[src/rtl/sample_wave_gen.sv]
// sample_wave_gen: phase-accumulator sample synthesiser with valid/ready output and ideal square reference
module sample_wave_gen #(
    parameter int DROP_W = 8
) (
    input  logic              clk,
    input  logic              rst,
    input  logic              start,
    input  logic              stop,
    input  logic [31:0]       cfg_phase_inc,
    input  logic [15:0]       cfg_amplitude,
    input  logic [31:0]       cfg_offset,
    input  logic [1:0]        cfg_shape,
    input  logic [15:0]       cfg_div,
    output logic [31:0]       sample_out,
    output logic              sample_valid,
    input  logic              sample_ready,
    output logic              square_ref,
    output logic              busy,
    output logic              saturated,
    output logic [DROP_W-1:0] dropped_cnt
);
    typedef enum logic [1:0] {IDLE, RUN, DRAIN} state_t;

    localparam logic signed [33:0] S_MAX = 34'sd2147483647;
    localparam logic signed [33:0] S_MIN = -34'sd2147483648;

    state_t             state, state_nxt;
    logic [31:0]        inc_r, off_r, phase;
    logic [15:0]        amp_r, div_r, div_cnt;
    logic [1:0]         shape_r;
    logic               tick, accept, load, drop;
    logic [14:0]        q;
    logic signed [16:0] q_s, w;
    logic signed [33:0] p, s;
    logic               clip_hi, clip_lo;
    logic [31:0]        s_clip;

    assign tick   = state == RUN && div_cnt == div_r;
    assign accept = sample_valid && sample_ready;
    assign load   = tick && (!sample_valid || accept);
    assign drop   = tick && sample_valid && !sample_ready;
    assign busy   = state != IDLE;

    // state register
    always_ff @(posedge clk) begin
        if (rst) state <= IDLE;
        else     state <= state_nxt;
    end

    // next state: DRAIN leaves once nothing is pending or the pending sample transfers
    always_comb begin
        state_nxt = state;
        case (state)
            IDLE:    state_nxt = start ? RUN : IDLE;
            RUN:     state_nxt = stop ? DRAIN : RUN;
            DRAIN:   state_nxt = (!sample_valid || accept) ? IDLE : DRAIN;
            default: state_nxt = IDLE;
        endcase
    end

    // waveform value from phase, scaled by amplitude, offset and clamped to 32 bits
    always_comb begin
        q       = phase[30:16];
        q_s     = signed'({2'b00, q});
        w       = cfg_shape_val(shape_r, phase[31], q_s, phase[31:17]);
        p       = $signed({18'd0, amp_r}) * $signed({{17{w[16]}}, w});
        s       = $signed({{2{off_r[31]}}, off_r}) + (p >>> 14);
        clip_hi = s > S_MAX;
        clip_lo = s < S_MIN;
        s_clip  = clip_hi ? 32'h7FFF_FFFF : clip_lo ? 32'h8000_0000 : s[31:0];
    end

    function automatic logic signed [16:0] cfg_shape_val(input logic [1:0] sh, input logic neg,
                                                         input logic signed [16:0] qv, input logic [14:0] saw);
        return sh == 2'd0 ? (neg ? -17'sd16384 : 17'sd16384) :
               sh == 2'd1 ? (neg ? 17'sd16383 - qv : qv - 17'sd16384) :
               sh == 2'd2 ? signed'({{2{saw[14]}}, saw}) : 17'sd0;
    endfunction

    // config latch, phase accumulator and sample-rate divider
    always_ff @(posedge clk) begin
        if (rst) begin
            inc_r   <= '0;
            off_r   <= '0;
            amp_r   <= '0;
            div_r   <= '0;
            shape_r <= '0;
            phase   <= '0;
            div_cnt <= '0;
        end else if (state == IDLE && start) begin
            inc_r   <= cfg_phase_inc;
            off_r   <= cfg_offset;
            amp_r   <= cfg_amplitude;
            div_r   <= cfg_div;
            shape_r <= cfg_shape;
            phase   <= '0;
            div_cnt <= '0;
        end else if (state == RUN) begin
            div_cnt <= tick ? '0 : div_cnt + 16'd1;
            if (tick) phase <= phase + inc_r;
        end
    end

    // output register, handshake, sticky saturation and saturating drop counter
    always_ff @(posedge clk) begin
        if (rst) begin
            sample_out   <= '0;
            sample_valid <= 1'b0;
            square_ref   <= 1'b1;
            saturated    <= 1'b0;
            dropped_cnt  <= '0;
        end else begin
            if (state == IDLE && start) begin
                saturated   <= 1'b0;
                dropped_cnt <= '0;
            end
            if (load) begin
                sample_out   <= s_clip;
                square_ref   <= ~phase[31];
                sample_valid <= 1'b1;
                if (clip_hi || clip_lo) saturated <= 1'b1;
            end else if (accept) begin
                sample_valid <= 1'b0;
            end
            if (drop && dropped_cnt != '1) dropped_cnt <= dropped_cnt + DROP_W'(1);
        end
    end
endmodule

[config.mk]
export PLATFORM = asap7
export DESIGN_NAME = sample_wave_gen
export DESIGN_NICKNAME = d
export VERILOG_FILES = /design/src/rtl/sample_wave_gen.sv
export SDC_FILE = /design/constraint.sdc
export NUM_CORES = 1
export LEC_CHECK = 0
export ABC_AREA = 1
export BUFFER_PORTS_ARGS = -buffer_cell BUFx2_ASAP7_75t_R
export CAP_MARGIN = 20
export CORE_MARGIN = 1.5
export CORE_UTILIZATION = 47
export CORNER = BC
export DETAILED_ROUTE_END_ITERATION = 8
export PLACE_DENSITY = 0.75
export SLEW_MARGIN = 25
export SYNTH_ARGS = -nofsm -noshare
export SYNTH_HDL_FRONTEND = slang
export SYNTH_SLANG_ARGS = --single-unit
[constraint.sdc]
# times in ps, capacitances in fF
create_clock -name clk -period 1330 [get_ports clk]
set_input_delay 133 -clock clk [delete_from_list [all_inputs] [get_ports clk]]
set_output_delay 133 -clock clk [all_outputs]
set_load 1 [all_outputs]
[asap7_excerpts/config.mk]
# Excerpt of asap7/config.mk
# The design's config.mk overrides what is set with ?=.
export DONT_USE_CELLS          = *x1p*_ASAP7* *xp*_ASAP7*
export DONT_USE_CELLS          += SDF* ICG*
export MIN_ROUTING_LAYER       ?= M2
export MIN_CLK_ROUTING_LAYER   ?= M4
export MAX_ROUTING_LAYER       ?= M7
[asap7_excerpts/tech.lef]
# Excerpt of asap7/lef/asap7_tech_1x_201209.lef
LAYER M2
  TYPE ROUTING ;
  DIRECTION HORIZONTAL ;
  WIDTH 0.018 ;
  PITCH 0.045 0.036 ;
END M2
LAYER M3
  TYPE ROUTING ;
  DIRECTION VERTICAL ;
  PITCH 0.036 ;
  WIDTH 0.018 ;
END M3
LAYER M4
  TYPE ROUTING ;
  DIRECTION HORIZONTAL ;
  PITCH 0.048 ;
  WIDTH 0.024 ;
END M4
LAYER M5
  TYPE ROUTING ;
  DIRECTION VERTICAL ;
  PITCH 0.048 ;
  WIDTH 0.024 ;
END M5
LAYER M6
  TYPE ROUTING ;
  DIRECTION HORIZONTAL ;
  PITCH 0.064 ;
  WIDTH 0.032 ;
END M6
LAYER M7
  TYPE ROUTING ;
  DIRECTION VERTICAL ;
  PITCH 0.064 ;
  WIDTH 0.032 ;
  TYPE ROUTING ;
  DIRECTION VERTICAL ;
END M7
# Excerpt of asap7/lef/asap7sc7p5t_28_R_1x_220121a.lef
SITE asap7sc7p5t
  CLASS CORE ;
  SIZE 0.054 BY 0.270 ;
END asap7sc7p5t
[asap7_excerpts/setRC.tcl]
# Excerpt of asap7/setRC.tcl
# Resistance in kohm and capacitance in fF, per um of wire. Final timing uses extracted values instead.
set_layer_rc -layer M2 -resistance 4.62311E-02 -capacitance 1.84542E-01
set_layer_rc -layer M3 -resistance 3.63251E-02 -capacitance 1.53955E-01
set_layer_rc -layer M4 -resistance 2.03083E-02 -capacitance 1.89434E-01
set_layer_rc -layer M5 -resistance 1.93005E-02 -capacitance 1.71593E-01
set_layer_rc -layer M6 -resistance 1.18619E-02 -capacitance 1.76146E-01
set_layer_rc -layer M7 -resistance 1.25311E-02 -capacitance 1.47030E-01
set_wire_rc -signal -resistance 3.23151E-02 -capacitance 1.73323E-01
set_wire_rc -clock -resistance 5.13971E-02 -capacitance 1.44549E-01
[asap7_excerpts/cells.lib]
/* Excerpt of the cell library that the flow read, with its values unchanged. Cells: for some kinds
   of gate, the type with the most instances after synthesis of the first run. It also covers part
   of the worst setup path after synthesis of the first run. Some of that path's arcs have their
   delay table, with only the index points near the path's slews and loads. All files have the units
   and conditions of the first. Other cells, attributes and tables are omitted. */
/* asap7/lib/NLDM/asap7sc7p5t_AO_RVT_FF_nldm_211120.lib.gz */
library (asap7sc7p5t_AO_RVT_FF_nldm_211120) {
  delay_model : table_lookup;
  capacitive_load_unit (1,ff);
  leakage_power_unit : "1pW";
  time_unit : "1ps";
  voltage_unit : "1V";
  nom_temperature : 0;
  nom_voltage : 0.77;
  operating_conditions (PVT_0P77V_0C) {
    process : 1;
    temperature : 0;
    voltage : 0.77;
  }
  lu_table_template (delay_template_7x7_x1) {
    variable_1 : input_net_transition;
    variable_2 : total_output_net_capacitance;
  }
  cell (AOI21x1_ASAP7_75t_R) {
    area : 0.11664;
    pin (Y) {
      direction : output;
      function : "(!A1 * !B) + (!A2 * !B)";
      timing () {
        related_pin : "A1";
        timing_sense : negative_unate;
        timing_type : combinational;
        cell_fall (delay_template_7x7_x1) {
          index_1 ("10, 20");
          index_2 ("1.44, 2.88, 5.76");
          values ( \
            "9.24866, 12.1756, 17.986", \
            "11.6772, 15.1407, 21.0177" \
          );
        }
      }
    }
    pin (A1) {
      direction : input;
      capacitance : 1.23979;
    }
    pin (A2) {
      direction : input;
      capacitance : 1.08977;
    }
    pin (B) {
      direction : input;
      capacitance : 1.24162;
    }
  }
}
/* asap7/lib/NLDM/asap7sc7p5t_INVBUF_RVT_FF_nldm_220122.lib.gz */
library (asap7sc7p5t_INVBUF_RVT_FF_nldm_211120) {
  lu_table_template (delay_template_7x7_x1) {
    variable_1 : input_net_transition;
    variable_2 : total_output_net_capacitance;
  }
  cell (BUFx2_ASAP7_75t_R) {
    area : 0.0729;
    pin (Y) {
      direction : output;
      function : "A";
      timing () {
        related_pin : "A";
        timing_sense : positive_unate;
        timing_type : combinational;
        cell_rise (delay_template_7x7_x1) {
          index_1 ("10, 20, 40, 80");
          index_2 ("5.76, 11.52, 23.04");
          values ( \
            "20.7855, 28.5441, 43.7948", \
            "23.4934, 31.2509, 46.5124", \
            "27.2907, 35.1222, 50.3904", \
            "32.3042, 40.0777, 55.4388" \
          );
        }
      }
    }
    pin (A) {
      direction : input;
      capacitance : 0.577042;
    }
  }
  cell (INVx1_ASAP7_75t_R) {
    area : 0.04374;
    leakage_power () {
      value : 32.6162;
    }
    pin (Y) {
      direction : output;
      function : "!A";
    }
    pin (A) {
      direction : input;
      capacitance : 0.683716;
    }
  }
}
/* asap7/lib/NLDM/asap7sc7p5t_OA_RVT_FF_nldm_211120.lib.gz */
library (asap7sc7p5t_OA_RVT_FF_nldm_211120) {
  lu_table_template (delay_template_7x7_x1) {
    variable_1 : input_net_transition;
    variable_2 : total_output_net_capacitance;
  }
  cell (OA21x2_ASAP7_75t_R) {
    area : 0.10206;
    leakage_power () {
      value : 118.393;
    }
    pin (Y) {
      direction : output;
      function : "(A1 * B) + (A2 * B)";
    }
    pin (A1) {
      direction : input;
      capacitance : 0.618357;
    }
    pin (A2) {
      direction : input;
      capacitance : 0.64849;
    }
    pin (B) {
      direction : input;
      capacitance : 0.636321;
    }
  }
  cell (OAI21x1_ASAP7_75t_R) {
    area : 0.11664;
    pin (Y) {
      direction : output;
      function : "(!A1 * !A2) + (!B)";
      timing () {
        related_pin : "A1";
        timing_sense : negative_unate;
        timing_type : combinational;
        cell_fall (delay_template_7x7_x1) {
          index_1 ("5, 10, 20");
          index_2 ("0.72, 1.44, 2.88");
          values ( \
            "5.76011, 7.29546, 10.2493", \
            "6.50992, 8.20331, 11.2231", \
            "7.56468, 9.48916, 12.9308" \
          );
        }
      }
    }
    pin (A1) {
      direction : input;
      capacitance : 1.23921;
    }
    pin (A2) {
      direction : input;
      capacitance : 1.07892;
    }
    pin (B) {
      direction : input;
      capacitance : 1.37889;
    }
  }
}
/* asap7/lib/NLDM/asap7sc7p5t_SIMPLE_RVT_FF_nldm_211120.lib.gz */
library (asap7sc7p5t_SIMPLE_RVT_FF_nldm_250407) {
  lu_table_template (delay_template_7x7) {
    variable_1 : input_net_transition;
    variable_2 : total_output_net_capacitance;
  }
  cell (AND2x2_ASAP7_75t_R) {
    area : 0.08748;
    cell_leakage_power : 91.3895;
    leakage_power () {
      value : 91.3895;
    }
    pin (Y) {
      direction : output;
      function : "(A * B)";
      timing () {
        related_pin : "A";
        timing_sense : positive_unate;
        timing_type : combinational;
        cell_fall (delay_template_7x7) {
          index_1 ("5, 10, 20");
          index_2 ("1.44, 2.88");
          values ( \
            "14.7889, 17.0451", \
            "16.4898, 18.7461", \
            "19.8157, 22.0731" \
          );
        }
      }
    }
    pin (A) {
      direction : input;
      capacitance : 0.565527;
    }
    pin (B) {
      direction : input;
      capacitance : 0.577011;
    }
  }
  cell (NAND2x1_ASAP7_75t_R) {
    area : 0.08748;
    cell_leakage_power : 73.0228;
    leakage_power () {
      value : 73.0228;
    }
    pin (Y) {
      direction : output;
      function : "(!A) + (!B)";
    }
    pin (A) {
      direction : input;
      capacitance : 1.07898;
    }
    pin (B) {
      direction : input;
      capacitance : 1.08055;
    }
  }
  cell (NAND2x2_ASAP7_75t_R) {
    area : 0.1458;
    pin (Y) {
      direction : output;
      function : "(!A) + (!B)";
      timing () {
        related_pin : "B";
        timing_sense : negative_unate;
        timing_type : combinational;
        cell_rise (delay_template_7x7) {
          index_1 ("10, 20");
          index_2 ("1.44, 2.88, 5.76");
          values ( \
            "7.92297, 10.0419, 14.0515", \
            "10.1703, 12.9648, 17.418" \
          );
        }
      }
    }
    pin (A) {
      direction : input;
      capacitance : 2.09909;
    }
    pin (B) {
      direction : input;
      capacitance : 2.22176;
    }
  }
  cell (NOR2x1_ASAP7_75t_R) {
    area : 0.08748;
    cell_leakage_power : 45.8729;
    leakage_power () {
      value : 45.8729;
    }
    pin (Y) {
      direction : output;
      function : "(!A * !B)";
      timing () {
        related_pin : "B";
        timing_sense : negative_unate;
        timing_type : combinational;
        cell_fall (delay_template_7x7) {
          index_1 ("20, 40, 80");
          index_2 ("0.72, 1.44");
          values ( \
            "8.81029, 11.4265", \
            "11.1162, 14.5169", \
            "14.1667, 18.6409" \
          );
        }
      }
    }
    pin (A) {
      direction : input;
      capacitance : 1.08944;
    }
    pin (B) {
      direction : input;
      capacitance : 1.10419;
    }
  }
  cell (XOR2x2_ASAP7_75t_R) {
    area : 0.16038;
    pin (Y) {
      direction : output;
      function : "(A * !B) + (!A * B)";
      timing () {
        related_pin : "A";
        timing_sense : non_unate;
        timing_type : combinational;
        cell_rise (delay_template_7x7) {
          index_1 ("10, 20, 40");
          index_2 ("2.88, 5.76, 11.52");
          values ( \
            "27.5928, 32.0635, 40.1134", \
            "30.1879, 34.6614, 42.7134", \
            "34.001, 38.463, 46.5056" \
          );
        }
      }
    }
    pin (A) {
      direction : input;
      capacitance : 0.995826;
    }
    pin (B) {
      direction : input;
      capacitance : 1.08174;
    }
  }
}
# Cells and area after synthesis of the first run, for the excerpt's cell types
synth_cells_by_type:
  columns: ["cell", "count", "area_um2"]
  rows:
  - ["INVx1", 640, 27.994]
  - ["AND2x2", 304, 26.594]
  - ["NOR2x1", 239, 20.908]
  - ["NAND2x1", 226, 19.770]
  - ["OA21x2", 207, 21.126]
  - ["AOI21x1", 196, 22.861]
  - ["XOR2x2", 163, 26.142]
  - ["OAI21x1", 135, 15.746]
  - ["BUFx2", 95, 6.926]
  - ["NAND2x2", 6, 0.875]
  - ["types not in the excerpt (28)", 785, 138.116]
  - ["all cells", 2996, 327.059]

# Cell delays on the worst setup path before layout of the first run
# No wires, ideal clock.
synth_path_start:
  path_type: "reg-to-reg"
  launch_clock_arrival_ps: 0.0
synth_path_arcs:
  columns: ["cell", "pins", "edges", "input_slew_ps", "load_fF", "cell_delay_ps"]
  rows:
  - ["DFFHQNx1", "CLK->QN", "rise->fall", 0.0, 5.41, 47.8]
  - ["NAND2x2", "A->Y", "fall->rise", 36.6, 8.80, 28.3]
  - ["INVx4", "A->Y", "rise->fall", 36.5, 6.59, 13.0]
  - ["OAI21x1", "A2->Y", "fall->rise", 16.2, 2.16, 14.0]
  - ["NAND2x1", "B->Y", "rise->fall", 26.2, 2.61, 14.1]
  - ["NAND2x2", "A->Y", "fall->rise", 18.7, 7.27, 20.3]
  - ["BUFx2", "A->Y", "rise->rise", 28.4, 10.16, 31.0]
  - ["BUFx2", "A->Y", "rise->rise", 33.1, 10.86, 32.9]
  - ["NOR2x1", "B->Y", "rise->fall", 35.2, 1.19, 12.7]
  - ["AND2x2", "A->Y", "fall->fall", 15.8, 0.63, 17.1]
  - ["AO21x1", "B->Y", "fall->fall", 5.5, 1.89, 18.5]
  - ["AND3x1", "A->Y", "fall->fall", 13.3, 1.74, 15.3]
  - ["[21 not listed]", null, null, null, null, null]
  - ["BUFx6f", "A->Y", "fall->fall", 31.9, 8.21, 21.9]
  - ["XOR2x2", "A->Y", "fall->rise", 11.2, 3.30, 28.6]
  - ["NOR2x2", "B->Y", "rise->fall", 14.8, 3.39, 11.0]
  - ["NAND2x2", "B->Y", "fall->rise", 14.9, 1.86, 9.7]
  - ["AOI21x1", "A1->Y", "rise->fall", 15.0, 1.71, 11.1]
  - ["NAND2x1", "B->Y", "fall->rise", 14.6, 1.24, 10.6]
  - ["OAI21x1", "A1->Y", "rise->fall", 14.9, 1.00, 7.7]
  - ["XOR2x2", "A->Y", "fall->fall", 11.1, 6.23, 28.1]
  - ["NAND2x2", "A->Y", "fall->rise", 20.2, 4.00, 16.3]
  - ["BUFx6f", "A->Y", "rise->rise", 21.0, 11.39, 20.0]
  - ["OAI21x1", "B->Y", "rise->fall", 15.1, 1.09, 9.7]
  - ["AOI21x1", "A2->Y", "fall->rise", 11.6, 0.62, 8.8]
synth_path_end:
  arrival_ps: 871.6
  t_required_ps: 1314.6
  setup_slack_ps: 443.0

==> run metrics, run 1 <==
Initial DRT Pass Iterations 4; Core ar. between 600 and 700 µm²; Leakage 247.4 nW; CTS tree done; family with the most delay on the worst path simple AND/OR/NAND/NOR gates; HP Class reg2reg; grt total ovfl 0; Final Critical Period 1179 ps; first-pass GRT wire length 10640 µm; outcome finished, final reports clean; H-tree depth 4; Ys Warns 1; Setup violations, final 0; CP required 1386 ps; setup TNS 0 ps; vias in the first global route approximately 22000; Worst slew margin 0.4229; Sequential Area 55.70 µm²; Starting DRT DRC Count 358; cell area after synthesis roughly 330 µm²; # hold bufs at CTS 0; clock sinks roughly 190; critical path endpoint category register; VDD IR max between 1 and 1.5 mV; RSZ-0062 raised after global routing no; Clock Tree Root BUFx8; Final Slew Violations 0; Crit Path Category reg2reg; chip width 29.38 µm; Crit path largest cell delay approximately 94 ps; PostCTS Resize Cnt 0; register area share after synthesis 0.1703; # Post-CTS Setup Buffers 0; total CTS buffers 17; FF+latch count, synth about 190; ANT nets after route 0; wire length on M4 696 µm; Buf+Inv Stages, Crit Path 4; Yosys cell types 38; Avg Vias per Cell 6.918; largest net degree at the start of global routing 77; synth-to-layout area growth 5.795%; Ports 147; WHS Path Cells 2; most frequent cells in the layout 638 x INVx1, 304 x AND2x2, 239 x NOR2x1, 226 x NAND2x1, 207 x OA21x2; row cnt 97; Reg clk slew, reported paths 12 ps; WL M2 2544 µm; Crit Reg-Reg Startpoint shape_r[1]; gr usage total 0.09403; layout cell share with drive strength beyond 1 0.3082; placed cell areas approximately 340 µm²; Hold Vio Cnt, Final 0; post-route clock skew about 8.3 ps; P per Cell Area 1992 mW/mm²; RR Endpoint sample_out[6]; GP Congestion 0.5925; worst slew pin tran 184.7 ps; Die ar. 863.1 µm²; CP startpoint kind register; final-layout fill cell count 3601; NumNets Final 3353; n_diodes 0; Max Cap Viol 0; Critical Path Fanout Max 30; routed vias 22940; critical path arrival 1235 ps; WHS Endpoint sample_out[12]; Mapped Cells 2996; Fmax around 0.85 GHz; Synthesized Nets 3287; Initial Util 0.4739; worst r2r path cells 32; post-synthesis area per instance between 0.1 and 0.15 µm²; Crit-path slowest cell FAx1; fraction of registers with async set/reset 0; commonest non-fill, non-tap cell in the layout INVx1; reg-to-reg slack, setup 151 ps; multi-input logic area 234.6 µm²; PortBufs between 100 and 150; Tcrit/Tclk final 0.8863; DRC 0; routed len/inst 1.996 µm; Total Wirelength between 6000 and 7000 µm; buffer levels on the longest clock path 2; M3 Wirelength 3165 µm; post-route cell area around 350 µm²; top sig layer M6; die height 29.38 µm; Clock Latency Late Sink 66 ps; Hold Path Origin sample_out[12]; Main synth FF type DFFHQNx1; DPL Wire Length 5400 µm
-- sequential cells by signal, summed over array words and instances (netlist names), 2 cells and up --
name	count
phase	32
inc_r	32
dropped_cnt	8
sample_out	32
off_r	32
amp_r	16
shape_r	2
div_r	16
state	2
div_cnt	16
-- power breakdown --
| group | total, mW | switching (mW) | internal (mW) | leakage, nW |
|---|---|---|---|---|
| logic | 0.201 | 0.113 | 0.0879 | 209 |
| clock network | 0.244 | 0.105 | 0.139 | 7.20 |
| registers | 0.244 | 0.0130 | 0.231 | 31.1 |
-- worst max-delay path by stage --
| stage | from | endpoint | slack [ps] | depth (start not counted) |
|---|---|---|---|---|
| floorplan | shape_r[1] | sample_out[22] | 443 | 42 |
| global placement | shape_r[1] | sample_out[4] | 190 | 33 |
| detailed placement | shape_r[1] | sample_out[8] | 169 | 32 |
| CTS | shape_r[1] | sample_out[22] | 168 | 32 |
| global route | shape_r[1] | sample_out[4] | 110 | 32 |
| finish | shape_r[1] | sample_out[6] | 151 | 32 |
-- routing by layer --
layer	vias to the layer above	track usage
M1	9018	-
M2	12624	0.2252
M3	1170	0.1863
M4	122	0.02437
M5	6	0.02186
M6	0	0
M7	-	0
-- through the flow --
step                hold WS (ps)  setup WS, ps  total power, mW  std cells    util
floorplan                  44.08         443.0           0.4292       2996       -
global placement           45.17         189.8           0.4491       3284  0.4880
detailed placement         45.18         168.9           0.4505       3284  0.4880
CTS                        45.66         167.8           0.6918       3314  0.5004
global route               46.89         110.0           0.7088       3316  0.5014
finish                     45.44         151.3           0.6892       3316  0.5014
-- logic make-up (layout without fill, tap and decap cells) --
kind of cell,after synthesis,after routing,synth area share
AOI/OAI and AO/OA,765,765,0.2525
xor gates and xnor gates,201,201,0.09865
adders and majority gates,196,196,0.1205
buffers and inverters,750,827,0.1124
DFF,191,191,0.1703
and+or+nand+nor,893,893,0.2456
-- final cells by class --
cell class / instances / area share
multi-input combinational: 2055 / 0.6781
sequential: 191 / 0.1610
inverter: 644 / 0.08187
timing repair buffer: 153 / 0.03388
tap: 243 / 0.02048
clock buffer: 19 / 0.01728
clock inverter: 11 / 0.007458
-- cells in the mapped netlist, drive strengths merged (2+ instances only) --
cell type	count	area (µm²)
INV	644	28.29
AND2	304	26.59
NOR2	242	21.35
NAND2	232	20.65
OA21	207	21.13
AOI21	196	22.86
DFFHQN	191	55.70
FA	188	38.37
XOR2	164	26.32
AO21	152	13.30
OAI21	135	15.75
BUF	106	8.471
AND3	60	5.249
XNOR2	37	5.949
AO32	25	2.916
AO22	24	3.149
OR2	16	1.400
OA211	13	1.516
OR4	12	1.225
NOR3	10	1.604
MAJ	8	1.050
NAND3	7	1.123
OR5	7	0.8165
AO221	5	0.7290
AOI22	5	0.7290
AND5	2	0.2333
-- worst reg2reg max path, delay by kind of cell, from the launching register on --
family / cells / stage delay (ps)
XOR/XNOR: 3 / 107
AND/OR/NAND/NOR: 13 / 490
adder cells (fa/ha/maj): 3 / 180
AO/OA/AOI/OAI: 9 / 186
buffers and inverters: 4 / 156
flip-flops: 1 / 53
No activity file was read; power rests on OpenSTA's default activity.
==> run 2: changes to the inputs <==
--- a/config.mk
+++ b/config.mk
@@ -12,7 +12,7 @@
 export CORE_UTILIZATION = 47
 export CORNER = BC
 export DETAILED_ROUTE_END_ITERATION = 8
-export PLACE_DENSITY = 0.75
+export PLACE_DENSITY = 0.67
 export SLEW_MARGIN = 25
 export SYNTH_ARGS = -nofsm -noshare
 export SYNTH_HDL_FRONTEND = slang
==> run 2 against run 1 <==
Effect of this change:
- core utilization rose by 0.20 points
- setup slack improved by 40 ps
- global-route usage rose by 0.50 points
- power up 1.2%
- wire length up 5.3%
- count of clock-buffer cells in the layout is 2 lower
- largest cell class unchanged
- register-to-register slack improved by 40 ps
- design area rose by 0.40%
- sequential share of layout area fell by 0.064 points
- clock power is 3% higher
==> run metrics, run 2 (same netlist as run 1, synthesis figures left out) <==
routed vias 23192; Clock Latency Late Sink 69 ps; Core ar. 690.2 µm²; row cnt 97; Die ar. 863.1 µm²; Reg clk slew, reported paths 15 ps; DPL Wire Length 5703 µm; Avg Vias per Cell 6.988; reg-to-reg slack, setup 191 ps; Crit-path slowest cell FAx1; Max Cap Viol 0; die height just under 30 µm; Initial Util 0.4739; Critical Path Fanout Max 30; chip width 29.38 µm; Setup violations, final 0; WHS Endpoint sample_out[26]; Total Power ~0.70 mW; routed len/inst 2.100 µm; Crit path largest cell delay between 90 and 100 ps; wire length on M4 659 µm; M3 Wirelength 3505 µm; CP startpoint kind register; total CTS buffers 17; Final Slew Violations 0; CP required roughly 1400 ps; RR Endpoint sample_out[6]; outcome finished, final reports clean; critical path arrival 1198 ps; Crit Path Category reg2reg; Initial DRT Pass Iterations 4; CTS tree done; Crit Reg-Reg Startpoint shape_r[1]; Final Critical Period 1139 ps; buffer levels on the longest clock path 2; clock sinks ~190; # Post-CTS Setup Buffers 0; critical path endpoint category register; Fin Hold WS 45.77 ps; Starting DRT DRC Count 468; Top cell by count, worst path INVx1; layout cell share with drive strength beyond 1 0.3088; grt total ovfl 0; Worst slew margin 0.4356; most frequent cells in the layout 638 x INVx1, 304 x AND2x2, 239 x NOR2x1, 226 x NAND2x1, 207 x OA21x2; worst slew pin tran 180.6 ps; synth-to-layout area growth 6.219%; Hold Path Origin sample_out[26]; first-pass GRT wire length between 10000 and 15000 µm; worst r2r path cells 33; PostCTS Resize Cnt 0; WL M2 2642 µm; Tcrit/Tclk final 0.8561; VDD IR max 1.400 mV; Leakage 247.8 nW; RSZ-0062 raised after global routing no; H-tree depth 4; DRC 0; Fmax 0.8783 GHz; WHS Path Cells 2; P per Cell Area 2008 mW/mm²; largest net degree at the start of global routing 66; NumNets Final ~3400; Hold Vio Cnt, Final 0; HP Class reg2reg; n_diodes 0; ANT nets after route 0; setup TNS 0 ps; Clock Tree Root BUFx8; PortBufs 146; GP Congestion roughly 0.6; post-route clock skew roughly 12 ps; commonest non-fill, non-tap cell in the layout INVx1; Total Wirelength 6971 µm; vias in the first global route 22460; Ports 147; gr usage total 0.09906; # hold bufs at CTS 0
[run 2: cell types whose count changed in the layout (fill, tap and decap cells not counted), moves of 2 or more]
cell          previous run  this run
CKINVDCx10               0         4
CKINVDCx12               0         2
INVx5                    3         1
CKINVDCx9p33             0         2
[run 2: power breakdown]
part	internal (mW)	switching, mW	leakage (nW)	total, mW
clock network	0.132	0.120	7.50	0.252
registers	0.231	0.0134	31.1	0.244
logic	0.0874	0.113	209	0.201
[run 2: metrics by stage]
stage	cells	setup WS [ps]	util	cell area (µm²)
CTS	3319	205.0	0.5034	347.4
floorplan	2996	443.0	-	327.1
finish	3319	191.4	0.5034	347.4
global route	3319	146.2	0.5034	347.4
detailed placement	3287	202.6	0.4890	337.5
global placement	3285	226.1	0.4881	336.9
[run 2: metal layers]
| metal | vias to the layer above | track usage | part of all wire |
|---|---|---|---|
| M5 | 2 | 0.02011 | 0.024 |
| M4 | 123 | 0.02286 | 0.095 |
| M2 | 12974 | 0.2305 | 0.38 |
| M6 | 0 | 0 | 0 |
| M3 | 1076 | 0.2061 | 0.50 |
| M1 | 9017 | - | - |
| M7 | - | 0 | 0 |
[run 2: how the worst max path moves through the flow]
stage | cells past startpoint | to | slack, ps | start
2_1_floorplan | 42 | sample_out[22] | 443 | shape_r[1]
3_3_place_gp | 34 | sample_out[5] | 226 | shape_r[1]
3_5_place_dp | 34 | sample_out[4] | 203 | shape_r[1]
4_1_cts | 34 | sample_out[22] | 205 | shape_r[1]
5_1_grt | 34 | sample_out[29] | 146 | shape_r[1]
6_report | 33 | sample_out[6] | 191 | shape_r[1]
[run 2: layout make-up]
cell class / count / area, µm²
well taps: 243 / 7.086
repair buffers: 154 / 11.72
clock buffers: 17 / 5.307
fillers: 3651 / 342.8
clock inverters: 15 / 4.636
multi-input cells: 2055 / 234.6
flip-flops and latches: 191 / 55.70
inverters: 644 / 28.33
[run 2: worst max-delay path: cells and delay by family, from the launching register on]
kind	cells	cell delay, ps
AOI/OAI and AO/OA	9	221
DFF	1	54
buffers and inverters	7	206
adders and majority gates	4	208
and+or+nand+nor	11	332
xor gates and xnor gates	2	66
==> run 3: changes to the inputs <==
--- a/config.mk
+++ b/config.mk
@@ -8,11 +8,11 @@
 export ABC_AREA = 1
 export BUFFER_PORTS_ARGS = -buffer_cell BUFx2_ASAP7_75t_R
 export CAP_MARGIN = 20
-export CORE_MARGIN = 1.5
-export CORE_UTILIZATION = 47
+export CORE_MARGIN = 1
+export CORE_UTILIZATION = 68
 export CORNER = BC
 export DETAILED_ROUTE_END_ITERATION = 8
-export PLACE_DENSITY = 0.67
+export PLACE_DENSITY = 0.91
 export SLEW_MARGIN = 25
 export SYNTH_ARGS = -nofsm -noshare
 export SYNTH_HDL_FRONTEND = slang
==> run 3 against run 2 <==
Effect of this change:
- setup slack worse by 31 ps
- via count up 1.4%
- design area down 0.97%
- final cell count down 2.5%
- non-clock buffer count up 1
- count of clock-buffer cells in the layout up 2
- sequential share of layout area up 0.16 points
- combinational power about the same
- clock skew up 0.25 ps
- worst hold slack about the same
- maximum frequency down 2.6%
- first-iteration DRC count down 9.8%
- critical path type unchanged
==> run metrics, run 3 (same netlist as run 1, synthesis figures left out) <==
Buf+Inv Stages, Crit Path 6; Clock Latency Late Sink 68 ps; chip width 23.93 µm; outcome finished, final reports clean; Total Wirelength 6535 µm; most frequent cells in the layout 638 x INVx1, 304 x AND2x2, 239 x NOR2x1, 226 x NAND2x1, 207 x OA21x2; VDD IR max 2.044 mV; Core ar. roughly 470 µm²; Stages on worst setup path 33; Crit. Startpoint shape_r[1]; M3 Usage GRT 0.3177; worst r2r path cells 33; Avg Vias per Cell 7.269; Max Cap Viol 0; Fmax 0.8551 GHz; Reg clk slew, reported paths 12 ps; grt total ovfl 0; PortBufs 146; Crit Path Category reg2reg; GR Layer Usage M2 0.3123; critical path arrival 1218 ps; gr usage total 0.1420; GP Congestion 0.6241; row cnt 80; Initial Util 0.6923; CP required 1379 ps; total CTS buffers 17; RSZ-0062 raised after global routing no; DRC 0; Layout Cells excl Fill 3236; n_diodes 0; Initial DRT Pass Iterations 6; Worst slew margin 0.4158; largest net degree at the start of global routing 77; HP Class reg2reg; commonest non-fill, non-tap cell in the layout INVx1; buffer levels on the longest clock path 2; Setup crit end sample_out[5]; routed len/inst 2.019 µm; Tcrit/Tclk final 0.8793; Starting DRT DRC Count 422; RR Endpoint sample_out[5]; first-pass GRT wire length 10750 µm; WL M2 2032 µm; Ports ~150; pre-CTS setup slack 175.0 ps; Leakage 248.1 nW; Final Critical Period 1169 ps; setup TNS 0 ps; post-layout util 0.7283; Die ar. 572.6 µm²; worst slew pin tran roughly 190 ps; Crit path largest cell delay 95 ps; GR Util M4 0.03103; Setup violations, final 0; Clock Tree Root BUFx8; die height 23.93 µm; family with the most delay on the worst path simple AND/OR/NAND/NOR gates; # hold bufs at CTS 0; Critical Path Fanout Max 30; Most Crowded Layer GR M3; NumNets Final between 3000 and 4000; fin worst setup slack 160.6 ps; post-route clock skew 12.69 ps; critical path endpoint category register; clock sinks 191; M3 Wirelength between 3000 and 4000 µm; Crit-path slowest cell FAx1; # Post-CTS Setup Buffers 0; Top cell by count, worst path INVx1; routed vias 23521; ANT nets after route 0; wire length on M4 814 µm; P per Cell Area 1992 mW/mm²; layout cell share with drive strength beyond 1 0.3088; Final Slew Violations 0; H-tree depth 4; CP startpoint kind register; reg-to-reg slack, setup 161 ps; CTS tree done; DPL Wire Length between 5000 and 6000 µm; DP Cell Count 3202; Hold Vio Cnt, Final 0; Crit Reg-Reg Startpoint shape_r[1]; synth-to-layout area growth 5.189%; PostCTS Resize Cnt 0; vias in the first global route 23057
-- run 3: worst min-delay path by stage --
stage | from | endpoint | slack [ps] | cells after the start
global route | sample_out[17] | sample_out[17] | 47 | 2
floorplan | sample_out[0] | sample_out[0] | 44 | 2
finish | sample_out[13] | sample_out[13] | 46 | 2
global placement | sample_out[10] | sample_out[10] | 45 | 2
detailed placement | sample_out[13] | sample_out[13] | 45 | 2
CTS | sample_out[13] | sample_out[13] | 46 | 2
-- run 3: cell type report --
class | count | area [µm²]
fillers | 2147 | 128.4
repair buffers | 155 | 12.54
clock inverters | 12 | 2.318
inverters | 644 | 28.33
flip-flops and latches | 191 | 55.70
clock buffers | 19 | 5.861
multi-input cells | 2055 | 234.6
well taps | 160 | 4.666
-- run 3: report_power, final --
part | internal, mW | leakage (nW) | switching [mW]
Combinational | 0.0884 | 210 | 0.114
Clock | 0.135 | 7.07 | 0.103
Sequential | 0.231 | 31.1 | 0.0132
-- run 3: per-layer routing --
layer,share of wire,vias to the layer above
M1,-,9020
M2,0.31,12782
M3,0.54,1542
M4,0.12,177
M5,0.027,0
M6,0,0
M7,0,-
-- run 3: worst reg2reg max path, delay by kind of cell (launching register included) --
kind | cells | stage delay, ps
XOR/XNOR | 2 | 69
AND/OR/NAND/NOR | 13 | 483
AO/OA/AOI/OAI | 8 | 155
buffers and inverters | 6 | 188
flip-flops | 1 | 54
adder cells (fa/ha/maj) | 4 | 211
-- run 3: per-stage QoR --
step | hold WS, ps | instance area [µm²] | total power, mW
global placement | 45.25 | 334.2 | 0.4474
finish | 45.78 | 344.0 | 0.6852
floorplan | 44.08 | 327.1 | 0.4292
CTS | 45.72 | 343.3 | 0.6840
global route | 46.75 | 344.0 | 0.7009
detailed placement | 45.24 | 335.1 | 0.4505
